<file path="src/rtl/calc_sequencer.sv">
// ----------------------------------------------------------------------------
// calc_sequencer
//
// Runs one operand set through an external combinational calculator. On an
// accepted start it latches op_a/op_b/op_mask, then walks the set bits of the
// mask in ascending order. For each opcode it drives calc_a/calc_b/calc_oper
// and waits SETTLE_CYCLES+1 edges for the calculator to settle. It then
// captures calc_out and presents it on a valid/ready result port. A one-cycle
// done pulse closes the run.
//
// Parameters
//   SETTLE_CYCLES  settle wait per opcode, legal range 1..15 (default 2)
//
// Ports
//   clk, rst                    clock, synchronous active-high reset
//   start, op_a, op_b, op_mask  run request and its operands (sampled in IDLE)
//   calc_a, calc_b, calc_oper   registered drive to the calculator
//   calc_out                    calculator result
//   res_valid, res_ready        result handshake
//   res_oper, res_data          opcode and captured result
//   busy, done                  not-IDLE flag, end-of-run pulse
//
// Optional build macro CALC_SEQ_CHECK_EN adds res_err / err_count. Each
// captured result is compared against a built-in golden model of the
// calculator.
// ----------------------------------------------------------------------------
module calc_sequencer #(
    parameter int unsigned SETTLE_CYCLES = 2
) (
    input  logic       clk,
    input  logic       rst,
    input  logic       start,
    input  logic [3:0] op_a,
    input  logic [3:0] op_b,
    input  logic [7:0] op_mask,
    output logic [3:0] calc_a,
    output logic [3:0] calc_b,
    output logic [2:0] calc_oper,
    input  logic [7:0] calc_out,
    output logic       res_valid,
    input  logic       res_ready,
    output logic [2:0] res_oper,
    output logic [7:0] res_data,
    output logic       busy,
    output logic       done
`ifdef CALC_SEQ_CHECK_EN
    ,
    output logic       res_err,
    output logic [3:0] err_count
`endif
);

    localparam logic [3:0] SETTLE_INIT = 4'(SETTLE_CYCLES);

    typedef enum logic [1:0] {
        S_IDLE,
        S_WAIT,
        S_EMIT,
        S_DONE
    } state_t;

    state_t     state;
    logic [7:0] mask_q;
    logic [3:0] settle_cnt;

    // first_*: lowest set bit of the incoming mask (used when starting).
    // next_*:  lowest latched mask bit strictly above the current opcode.
    logic [2:0] first_idx;
    logic       first_hit;
    logic [2:0] next_idx;
    logic       next_hit;

    always_comb begin
        // NOTE: every combinational output gets a default before any branch,
        // otherwise paths that skip an assignment infer a latch.
        first_idx = '0;
        first_hit = 1'b0;
        next_idx  = '0;
        next_hit  = 1'b0;
        // Scan downwards so the lowest matching bit is the one left standing.
        for (int i = 7; i >= 0; i--) begin
            if (op_mask[i]) begin
                first_idx = 3'(i);
                first_hit = 1'b1;
            end
            if (mask_q[i] && (i > int'(calc_oper))) begin
                next_idx = 3'(i);
                next_hit = 1'b1;
            end
        end
    end

`ifdef CALC_SEQ_CHECK_EN
    logic [7:0] golden;

    always_comb begin
        golden = '0;
        unique case (calc_oper)
            3'd0: golden = {4'b0, calc_a} + {4'b0, calc_b};
            3'd1: golden = {4'b0, calc_a} - {4'b0, calc_b};
            3'd2: golden = {4'b0, calc_a} * {4'b0, calc_b};
            3'd3: golden = (calc_b == 4'd0) ? 8'hFF : {4'b0, calc_a / calc_b};
            3'd4: golden = {4'b0, calc_a & calc_b};
            3'd5: golden = {4'b0, calc_a | calc_b};
            3'd6: golden = {4'b0, calc_a ^ calc_b};
            3'd7: golden = {4'b0, ~calc_a};
        endcase
    end
`endif

    // NOTE: clocked state uses non-blocking assignments only, so every
    // register samples pre-edge values regardless of statement order.
    always_ff @(posedge clk) begin
        if (rst) begin
            state      <= S_IDLE;
            mask_q     <= '0;
            settle_cnt <= '0;
            calc_a     <= '0;
            calc_b     <= '0;
            calc_oper  <= '0;
            res_valid  <= 1'b0;
            res_oper   <= '0;
            res_data   <= '0;
            busy       <= 1'b0;
            done       <= 1'b0;
`ifdef CALC_SEQ_CHECK_EN
            res_err    <= 1'b0;
            err_count  <= '0;
`endif
        end else begin
            done <= 1'b0;
            unique case (state)
                S_IDLE: begin
                    if (start) begin
                        mask_q <= op_mask;
                        busy   <= 1'b1;
                        if (first_hit) begin
                            calc_a     <= op_a;
                            calc_b     <= op_b;
                            calc_oper  <= first_idx;
                            settle_cnt <= SETTLE_INIT;
                            state      <= S_WAIT;
                        end else begin
                            done  <= 1'b1;
                            state <= S_DONE;
                        end
                    end
                end

                // Capture happens on the edge after the counter reads zero,
                // giving SETTLE_CYCLES+1 edges from load to res_valid.
                S_WAIT: begin
                    if (settle_cnt == 4'd0) begin
                        res_data  <= calc_out;
                        res_oper  <= calc_oper;
                        res_valid <= 1'b1;
`ifdef CALC_SEQ_CHECK_EN
                        res_err   <= (calc_out != golden);
`endif
                        state     <= S_EMIT;
                    end else begin
                        settle_cnt <= settle_cnt - 4'd1;
                    end
                end

                S_EMIT: begin
                    if (res_ready) begin
                        res_valid <= 1'b0;
`ifdef CALC_SEQ_CHECK_EN
                        if (res_err && (err_count != 4'hF))
                            err_count <= err_count + 4'd1;
`endif
                        if (next_hit) begin
                            calc_oper  <= next_idx;
                            settle_cnt <= SETTLE_INIT;
                            state      <= S_WAIT;
                        end else begin
                            done  <= 1'b1;
                            state <= S_DONE;
                        end
                    end
                end

                S_DONE: begin
                    busy  <= 1'b0;
                    state <= S_IDLE;
                end
            endcase
        end
    end

endmodule

</file>
<file path="config.mk">
export PLATFORM = ihp-sg13g2
export DESIGN_NAME = calc_sequencer
export DESIGN_NICKNAME = d
export VERILOG_FILES = /design/src/rtl/calc_sequencer.sv
export SDC_FILE = /design/constraint.sdc
export NUM_CORES = 1
export LEC_CHECK = 0
export BUFFER_PORTS_ARGS = -buffer_cell sg13g2_buf_2
export CORE_MARGIN = 22
export CORE_UTILIZATION = 49
export DETAILED_ROUTE_END_ITERATION = 16
export PLACE_DENSITY = 0.82
export RECOVER_POWER = 100
export SETUP_SLACK_MARGIN = 0.3
export SLEW_MARGIN = 10
export SYNTH_ARGS = -nofsm -noshare
export SYNTH_HDL_FRONTEND = slang
export SYNTH_SLANG_ARGS = --single-unit
</file>
<file path="constraint.sdc">
create_clock -name clk -period 1 [get_ports clk]
set_clock_uncertainty 0.05 [all_clocks]
set_input_delay 0.1 -clock clk [delete_from_list [all_inputs] [get_ports clk]]
set_output_delay 0.1 -clock clk [all_outputs]
set_load 0.01 [all_outputs]
</file>
==> results of run 1 <==
placed cells by master, fill, tap and decap left out, drive strengths merged:
cell         netlist  layout
buf               11     149
nand2             64      64
tiehi              1      38
dfrbpq            38      38
a21oi             37      37
dlygate4sd3        0      17
nor2              11      11
o21ai             10      10
inv                8      10
nor3               9       9
nand2b             7       7
and2               6       6
a22oi              5       5
a221oi             5       5
nand3              4       4
nor2b              4       4
or2                3       3
nand3b             3       3
a21o               3       3
nor4               3       3
or3                2       2
and4               1       1
mux2               1       1
nand4              1       1
and3               1       1
or4                1       1
state kept, by name (all words and copies together), names as in the netlist:
signal,cells
busy,1
calc_a,4
calc_b,4
calc_oper,3
done,1
mask_q,7
res_data,8
res_oper,3
res_valid,1
settle_cnt,4
state,2
cells in the mapped netlist (2+ instances only):
| master | count | area share [%] |
|---|---|---|
| nor4_1 | 2 | 0.59 |
| nor3_2 | 2 | 0.89 |
| nand2b_2 | 3 | 1.2 |
| and2_1 | 6 | 1.5 |
| nor2b_1 | 4 | 0.98 |
| inv_1 | 7 | 1.0 |
| a21oi_2 | 2 | 0.79 |
| or3_1 | 2 | 0.69 |
| or2_1 | 3 | 0.74 |
| nand3b_1 | 3 | 1.0 |
| buf_8 | 2 | 1.3 |
| a21oi_1 | 35 | 8.6 |
| nand3_1 | 4 | 0.98 |
| a221oi_1 | 5 | 2.0 |
| nor3_1 | 7 | 1.7 |
| nand2_1 | 64 | 13 |
| dfrbpq_1 | 38 | 50 |
| o21ai_1 | 10 | 2.5 |
| buf_1 | 8 | 1.6 |
| nor2_1 | 10 | 2.0 |
| a21o_1 | 3 | 1.0 |
| nand2b_1 | 4 | 0.98 |
| a22oi_1 | 5 | 1.5 |
worst max path at each step:
| stage | startpoint | end | slack [ps] | depth (start not counted) |
|---|---|---|---|---|
| 2_1_floorplan | calc_oper[2] | calc_oper[1] | -70 | 7 |
| 3_3_place_gp | state[1] | settle_cnt[1] | -130 | 6 |
| 3_5_place_dp | calc_oper[2] | calc_oper[1] | -170 | 6 |
| 4_1_cts | settle_cnt[1] | settle_cnt[1] | -110 | 6 |
| 5_1_grt | calc_oper[2] | settle_cnt[0] | -260 | 7 |
| 6_report | calc_oper[2] | settle_cnt[0] | -210 | 7 |
area by class of cell:
| cell class | instances | area, µm² |
|---|---|---|
| Clock buffer | 13 | 160 |
| Clock inverter | 2 | 10.9 |
| Tie cell | 38 | 276 |
| Sequential cell | 38 | 1890 |
| Multi-Input combinational cell | 181 | 1800 |
| Inverter | 8 | 50.8 |
| Fill cell | 297 | 1450 |
| Timing Repair Buffer | 153 | 1550 |
metal layers:
metal   part of all wire [%]  vias to the layer above
Metal1                     -                     1196
Metal2                    54                     1049
Metal3                    39                      101
Metal4                   7.5                        0
Metal5                     0                        -
worst reg2reg max path: stages, from the launching register on:
cell	delay (ps)
dfrbpq_2	240
nand3_1	140
nand2_1	80
buf_1	80
and4_1	170
a21oi_2	120
nand2b_1	130
a21oi_1	80
power breakdown:
part | switching, mW | total, mW | internal, mW
clock | 0.371 | 0.752 | 0.381
combinational | 0.889 | 1.75 | 0.857
sequential | 0.121 | 2.52 | 2.39
total | 1.38 | 5.01 | 3.63
cells by family after synthesis:
family,after synthesis,share of synthesized area (%)
flops,38,50.5
compound gates,60,16.3
other cells,1,0.197
buf+inv,19,4.33
simple gates,120,28.2
mux,1,0.492
repair_timing:
action	in CTS	in global routing
setup buffers	10	10
resized for setup	39	29
setup endpoints to repair	41	49
pin swaps	9	18
hold endpoints to repair	16	1
hold buffers	16	1
cloned	0	0
==> results by group, run 1 <==
Floorplanning
  • Die Area: 17100 µm²
  • I/O pins: 53
  • Die Span Y: 131 µm
  • Row cnt: 22
  • N_taps: 0
  • Die X: 131 µm
  • Core Footprint: 7190 µm²
  • Initial Utilization: 51.3%

Power
  • Peak VDD IR: 7.89 mV
  • Pwr dens: 874 nW/µm²
  • Final Total Pwr: 5.01 mW
  • Leakage: 134 nW

Route
  • Routed len/inst: 23.7 µm
  • Drt pass-1 iters: 4
  • Routed wl Metal4: 771 µm
  • 1st-iter DRT viols: 124
  • Total wire length: 10.3 mm
  • Vias per cell: 5.42
  • Post-route DRC: 0
  • Vias: 2346
  • Wl on Metal2: 5.53 mm
  • Routed Antenna Nets: 0
  • Metal3 Wirelength: 3.95 mm

Critical path
  • Worst path bufs/invs: 1
  • CP arrival: 1250 ps
  • Crit Reg-Reg Endpoint: settle_cnt[0]
  • Reg2Reg Depth: 7
  • Data required time of the critical path: 1040 ps
  • Setup crit end kind: register
  • Startpoint Class: register
  • Reg-to-reg setup timing slack: -210 ps
  • CP max-delay cell: dfrbpq_2
  • Worst R2R Start: calc_oper[2]
  • Critical path peak fanout: 7
  • Max incr delay on CP: 240 ps
  • Cell Chain, Critical Path: nand3_1 -> nand2_1 -> buf_1 -> and4_1 -> a21oi_2 -> nand2b_1 -> a21oi_1
  • Crit path kind: register to register
  • CP top delay family: simple AND/OR/NAND/NOR gates

Placement
  • Area post-placement: 4810 µm²
  • DPL Wire Length: 6.68 mm
  • Placed Cells: 381
  • GPL Wtd Cong: 0.542
  • IO Port Bufs: 52
  • Post-Place Setup Slack: -169 ps

Min path
  • Hold_sp: rst
  • Hold Path Class: input port to register
  • Min-Delay Endpoint: calc_oper[0]
  • Hold path depth: 3

Yosys
  • Mean post-synth cell area: 15.4 µm²
  • Post-synthesis cell area: 3690 µm²
  • Post-synthesis cell count: 239
  • Synth warnings: 1
  • Number of library cell types mapped by synthesis: 33
  • Register area share after synthesis: 50.5%
  • Number of synthesized register bits: 38
  • Commonest register cell after synthesis: dfrbpq_1

Flow run
  • # Max-Cap Violations: 0

Status
  • Failing checks: setup timing
  • Run status: finished, violations left

STA
  • Endpoints failing setup: 28
  • Setup TNS: -2430 ps
  • Min cycle time layout: 1210 ps
  • Relative slew slack: 91.8%
  • Max-fanout violation count: 0
  • Slew Viols, Final: 0
  • Worst-Margin Slew: 206 ps
  • Worst Slack Setup Final: -211 ps
  • Final Hold Fails: 0
  • Max frequency: 825 MHz
  • RSZ-0062 raised after global routing: yes
  • Final worst path period share: 121%
  • Final hold slack: 82.0 ps

Finish
  • Area Growth Syn to Fin: 55.6%
  • ANT cells: 0
  • Share of layout cells above drive strength 1: 28.2%
  • Finished Layout Cells: 433
  • Final Instance Area: 5740 µm²
  • Final core utilization: 79.8%
  • Final net count: 457

Clocking
  • Worst-path clk slew: 40 ps
  • Sink Count: 38
  • CTS Buf Count: 9
  • Root Buffer: buf_4
  • H-tree Lvls: 3
  • Worst skew pair latency: 220 ps
  • Clock Tree Buf Depth: 2
  • CTS tree: built

Global route
  • Total GRT Usage: 7.28%
  • Initial antenna violation count: 0
  • Grt Metal3 use: 10.6%
  • Metal4 Usage GRT: 0.378%
  • Global routing's busiest layer: Metal2
  • Largest net degree at the start of global routing: 9
  • Grt ovf: 0
  • Vias in the first global route: 2270
  • Global-route wire length before repair: 14.1 mm
  • Metal2 Use GR: 19.2%
Note: power is estimated with default switching activity, not from simulation.
==> inputs of run 2 (changes only) <==
- ABC_AREA: unset -> 1
- CORE_UTILIZATION: 49 -> 48
- PLACE_DENSITY: 0.82 -> 0.81
==> results by group, run 2 <==
Status
  • Run status: finished, violations left
  • Failing checks: setup timing

Finish
  • ANT cells: 0
  • Top Registers: res_data (8), mask_q (7)
  • Share of layout cells above drive strength 1: 28.1%
  • Biggest register: res_data
  • # fillers: 286
  • Commonest non-fill, non-tap cell in the layout: buf_1
  • Area Growth Syn to Fin: 59.8%
  • Max reg flops: 8
  • Most frequent cells in the layout: buf_1 (99), inv_1 (41), buf_2 (40)
  • Final net count: 471

STA
  • Final Hold Fails: 0
  • Worst Slack Setup Final: -114 ps
  • Worst-Margin Slew: 221 ps
  • Slew Viols, Final: 0
  • RSZ-0062 raised after global routing: yes
  • Max frequency: 897 MHz
  • Min cycle time layout: 1110 ps
  • Max-fanout violation count: 0
  • Final hold slack: 16.0 ps
  • Final worst path period share: 111%
  • Setup TNS: -1810 ps
  • Endpoints failing setup: 34
  • Relative slew slack: 91.2%

Power
  • Final Total Pwr: 6.63 mW
  • Leakage: 139 nW
  • Pwr dens: 1180 nW/µm²
  • Peak VDD IR: 17.9 mV

Yosys
  • Commonest register cell after synthesis: dfrbpq_1
  • Xor and xnor area share after synthesis: 0%
  • Most common cell in the netlist: inv_1
  • Mean post-synth cell area: 14.2 µm²
  • Synth warnings: 1
  • Post-synthesis simple-gate area fraction: 18.1%
  • List of most frequent post-synthesis cells: inv_1 (44), a21oi_1 (41), dfrbpq_1 (38), o21ai_1 (34), nand2_1 (32)
  • Register area share after synthesis: 52.8%
  • Synth top area share: 52.8%
  • Synth area leaders: dfrbpq_1 (53%), a21oi_1 (11%), o21ai_1 (8.7%), inv_1 (6.8%), nand2_1 (6.6%)
  • Largest family of logic cells by synthesized area: compound AO/OA/AOI/OAI gates
  • Number of library cell types mapped by synthesis: 20
  • Mux contribution to synthesized area: 0%
  • Yosys top cell by area: dfrbpq_1
  • Post-synthesis cell area: 3530 µm²
  • Post-synthesis cell count: 248
  • Number of synthesized register bits: 38
  • Compound-gate portion of the synthesized area: 19.6%

Global route
  • Total GRT Usage: 7.27%
  • Grt ovf: 0
  • Largest net degree at the start of global routing: 9
  • Vias in the first global route: 2157
  • Initial antenna violation count: 0
  • Global-route wire length before repair: 13.7 mm

Clocking
  • Worst-path clk slew: 50 ps
  • CTS tree: built
  • CTS Buf Count: 9
  • Clock Tree Buf Depth: 2
  • Root Buffer: buf_4
  • Sink Count: 38
  • H-tree Lvls: 3
  • Worst skew pair latency: 230 ps

Critical path
  • CP arrival: 1170 ps
  • Crit path kind: register to register
  • Startpoint Class: register
  • Data required time of the critical path: 1060 ps
  • Setup crit end kind: register
  • Critical path peak fanout: 4

Floorplanning
  • Core Footprint: 7110 µm²
  • Row cnt: 22
  • Die Span Y: 130 µm
  • I/O pins: 53
  • N_taps: 0
  • Initial Utilization: 49.6%
  • Die Area: 16800 µm²
  • Die X: 130 µm

Route
  • Vias per cell: 5.17
  • Metal3 Wirelength: 3.38 mm
  • Routed len/inst: 20.8 µm
  • Drt pass-1 iters: 4
  • Routed wl Metal4: 859 µm
  • Post-route DRC: 0
  • Total wire length: 9.30 mm
  • Wl on Metal2: 5.06 mm
  • Routed Antenna Nets: 0
  • Vias: 2315
  • 1st-iter DRT viols: 156

Placement
  • DPL Wire Length: 6.11 mm
  • GPL Wtd Cong: 0.530
  • IO Port Bufs: 52

Flow run
  • # Max-Cap Violations: 0

Min path
  • Hold Path Class: input port to register
==> run 2: cell type report <==
| type | count | area, µm² | area share, % |
|---|---|---|---|
| flip-flops and latches | 38 | 1890 | 33.5 |
| repair buffers | 156 | 1510 | 26.8 |
| multi-input cells | 154 | 1510 | 26.7 |
| tie cells | 38 | 276 | 4.90 |
| inverters | 46 | 274 | 4.86 |
| clock buffers | 14 | 167 | 2.96 |
| clock inverters | 2 | 10.9 | 0.193 |
==> run 2: logic make-up (layout without fill, tap and decap cells) <==
family | Yosys count | after routing
other cells | 1 | 38
flops | 38 | 38
compound gates | 76 | 76
buf+inv | 55 | 218
simple gates | 78 | 78
==> run 2: worst max-delay path: stages (launching register included) <==
cell	delay [ps]
dfrbpq_2	200
inv_2	50
nor2_2	60
nand2_1	50
o21ai_1	90
a21oi_1	140
nand3_1	190
a21oi_1	120
nor3_1	50
==> run 2: per-layer routing <==
metal / share of wire, % / global-route usage (%)
Metal2: 54 / 21.0
Metal3: 36 / 9.22
Metal4: 9.2 / 0.435
Metal5: 0 / 0
==> run 2: stage by stage <==
| stage | area (µm²) | utilization (%) | instances | setup WS, ps |
|---|---|---|---|---|
| CTS | 5400 | 76.0 | 433 | -59.6 |
| finish | 5630 | 79.3 | 448 | -114 |
| detailed placement | 4750 | 66.8 | 383 | -72.8 |
| global route | 5630 | 79.3 | 448 | -192 |
| global placement | 4750 | 66.8 | 383 | -23.2 |
| floorplan | 3950 | - | 285 | 0.431 |
==> run 2: where the power goes <==
group	total [mW]	internal, mW	switching, mW
Combinational	2.87	1.39	1.49
Sequential	3.00	2.79	0.212
Clock	0.755	0.391	0.363
Total	6.63	4.57	2.06
==> run 2: final timing paths <==
check,start,end,slack [ps],cells past startpoint
min reg2reg,calc_a[0],calc_a[0],240,2
min,op_a[0],calc_a[0],20,3
max reg2reg,state[1],settle_cnt[3],-110,8
max,state[1],settle_cnt[3],-110,8
==> run 2: what timing repair did <==
item	CTS	global route
setup buffers	25	15
hold buffers	9	0
setup endpoints to repair	41	59
resized for setup	26	28
hold endpoints to repair	9	0
pin swaps	18	9
==> inputs of run 3 (changes only) <==
- CORE_UTILIZATION: 48 -> 50
- clock period: 1 -> 1.1 ns (I/O delays scaled with it)
==> results by group, run 3 (same netlist as run 2, synthesis figures left out) <==
Placement
  • Area post-placement: 4530 µm²
  • Post-Place Setup Slack: -4.17 ps
  • Placed Cells: 350
  • GPL Wtd Cong: 0.550
  • IO Port Bufs: 52
  • DPL Wire Length: 5.96 mm

Finish
  • Final core utilization: 80.7%
  • # fillers: 262
  • Sequential cell area: 1870 µm²
  • Most frequent cells in the layout: buf_1 (78), inv_1 (41), tiehi (38)
  • Biggest register: res_data
  • Commonest non-fill, non-tap cell in the layout: buf_1
  • Final Instance Area: 5610 µm²
  • Finished Layout Cells: 425
  • ANT cells: 0
  • Area Growth Syn to Fin: 59.0%
  • Max reg flops: 8
  • Share of layout cells above drive strength 1: 28.7%
  • Top Registers: res_data (8), mask_q (7)
  • Area occupied by multi-input gates: 1520 µm²
  • Final net count: 448

Clocking
  • Clock Tree Buf Depth: 2
  • Sink Count: 38
  • Worst skew pair latency: 230 ps
  • CTS tree: built
  • Worst-path clk slew: 40 ps
  • H-tree Lvls: 3
  • Root Buffer: buf_4
  • CTS Buf Count: 9

Critical path
  • Crit path kind: register to register
  • Critical path peak fanout: 7
  • Setup crit end kind: register
  • CP max-delay cell: dfrbpq_2
  • CP top delay family: simple AND/OR/NAND/NOR gates
  • Most used cell, CP: nand3_1
  • Startpoint Class: register
  • Data required time of the critical path: 1150 ps
  • CP arrival: 1260 ps
  • Worst path bufs/invs: 1
  • Cell Chain, Critical Path: nand3_1 -> a21oi_2 -> nand3_1 -> nand3_1 -> buf_4 -> nand2_2 -> a21oi_2
  • Max incr delay on CP: 250 ps

STA
  • Slew Viols, Final: 0
  • Worst Slack Setup Final: -103 ps
  • RSZ-0062 raised after global routing: yes
  • Final worst path period share: 109%
  • Final hold slack: 36.1 ps
  • Setup TNS: -600 ps
  • Min cycle time layout: 1200 ps
  • Worst-Margin Slew: 239 ps
  • Max-fanout violation count: 0
  • Endpoints failing setup: 9
  • Final Hold Fails: 0
  • Relative slew slack: 90.5%
  • Max frequency: 831 MHz

Power
  • Internal power: 4.35 mW
  • Switching Share: 32.2%
  • Comb power frac: 46.5%
  • Leakage: 134 nW
  • Reg power frac: 42.4%
  • Clock power frac: 11.1%
  • Final Total Pwr: 6.42 mW
  • Pwr dens: 1150 nW/µm²
  • Psw: 2.07 mW
  • Peak VDD IR: 14.7 mV

Status
  • Failing checks: setup timing
  • Run status: finished, violations left

Global route
  • Vias in the first global route: 2094
  • Total GRT Usage: 7.89%
  • Largest net degree at the start of global routing: 9
  • Grt ovf: 0
  • Initial antenna violation count: 0
  • Global-route wire length before repair: 13.8 mm

Route
  • Uppermost layer routed: Metal5
  • Routed len/inst: 24.8 µm
  • 1st-iter DRT viols: 163
  • Routed Antenna Nets: 0
  • Metal3 Wirelength: 3.66 mm
  • Routed wl Metal4: 1.38 mm
  • Post-route DRC: 0
  • Drt pass-1 iters: 4
  • Wl on Metal2: 5.50 mm
  • Total wire length: 10.5 mm
  • Vias per cell: 5.58
  • Vias: 2370

Floorplanning
  • Initial Utilization: 50.8%
  • N_taps: 0
  • Row cnt: 22
  • Die X: 128 µm
  • I/O pins: 53
  • Die Span Y: 128 µm
  • Core Footprint: 6950 µm²
  • Die Area: 16400 µm²

Flow run
  • # Max-Cap Violations: 0

Min path
  • Hold Path Class: input port to register
## run 3: cell type report
type                            instances  share of cell area, %
Clock buffer                           14                   2.98
Multi-Input combinational cell        154                   27.2
Inverter                               46                   4.95
Sequential cell                        38                   33.4
Clock inverter                          2                  0.194
Tie cell                               38                   4.92
Timing Repair Buffer                  133                   26.4
## run 3: per-layer routing
metal   vias up  global-route usage (%)
Metal5        -                       0
Metal4        4                   0.472
Metal3      180                    10.0
Metal2     1042                    22.8
Metal1     1144                       -
## run 3: timing repair
| item | in CTS | in global routing |
|---|---|---|
| pin swaps | 25 | 25 |
| gates cloned | 0 | 0 |
| setup buffers | 32 | 19 |
| resized for setup | 27 | 31 |
| endpoints found under the hold margin | 7 | 1 |
| hold buffers | 7 | 1 |
| endpoints found under the setup margin | 35 | 38 |
## run 3: worst reg2reg max path: stages, from the launching register on
cell	delay [ps]
dfrbpq_2	250
nand3_1	150
a21oi_2	140
nand3_1	140
nand3_1	90
buf_4	130
nand2_2	70
a21oi_2	60
## run 3: power groups by stage
| stage | Clock, mW | Sequential (mW) | Combinational, mW |
|---|---|---|---|
| 2_1_floorplan | 0 | 2.76 | 1.06 |
| 3_3_place_gp | 0 | 2.72 | 1.74 |
| 3_5_place_dp | 0 | 2.73 | 1.77 |
| 4_1_cts | 0.712 | 2.71 | 2.42 |
| 5_1_grt | 0.780 | 2.75 | 3.18 |
| 6_report | 0.711 | 2.73 | 2.99 |
## run 3: worst paths after layout
kind / from / endpoint / slack [ps] / cells after the start
setup reg to reg: calc_oper[1] / settle_cnt[1] / -100 / 7
setup / recovery: calc_oper[1] / settle_cnt[1] / -100 / 7
hold reg to reg: mask_q[1] / mask_q[1] / 250 / 2
hold / removal: op_mask[6] / mask_q[6] / 40 / 3
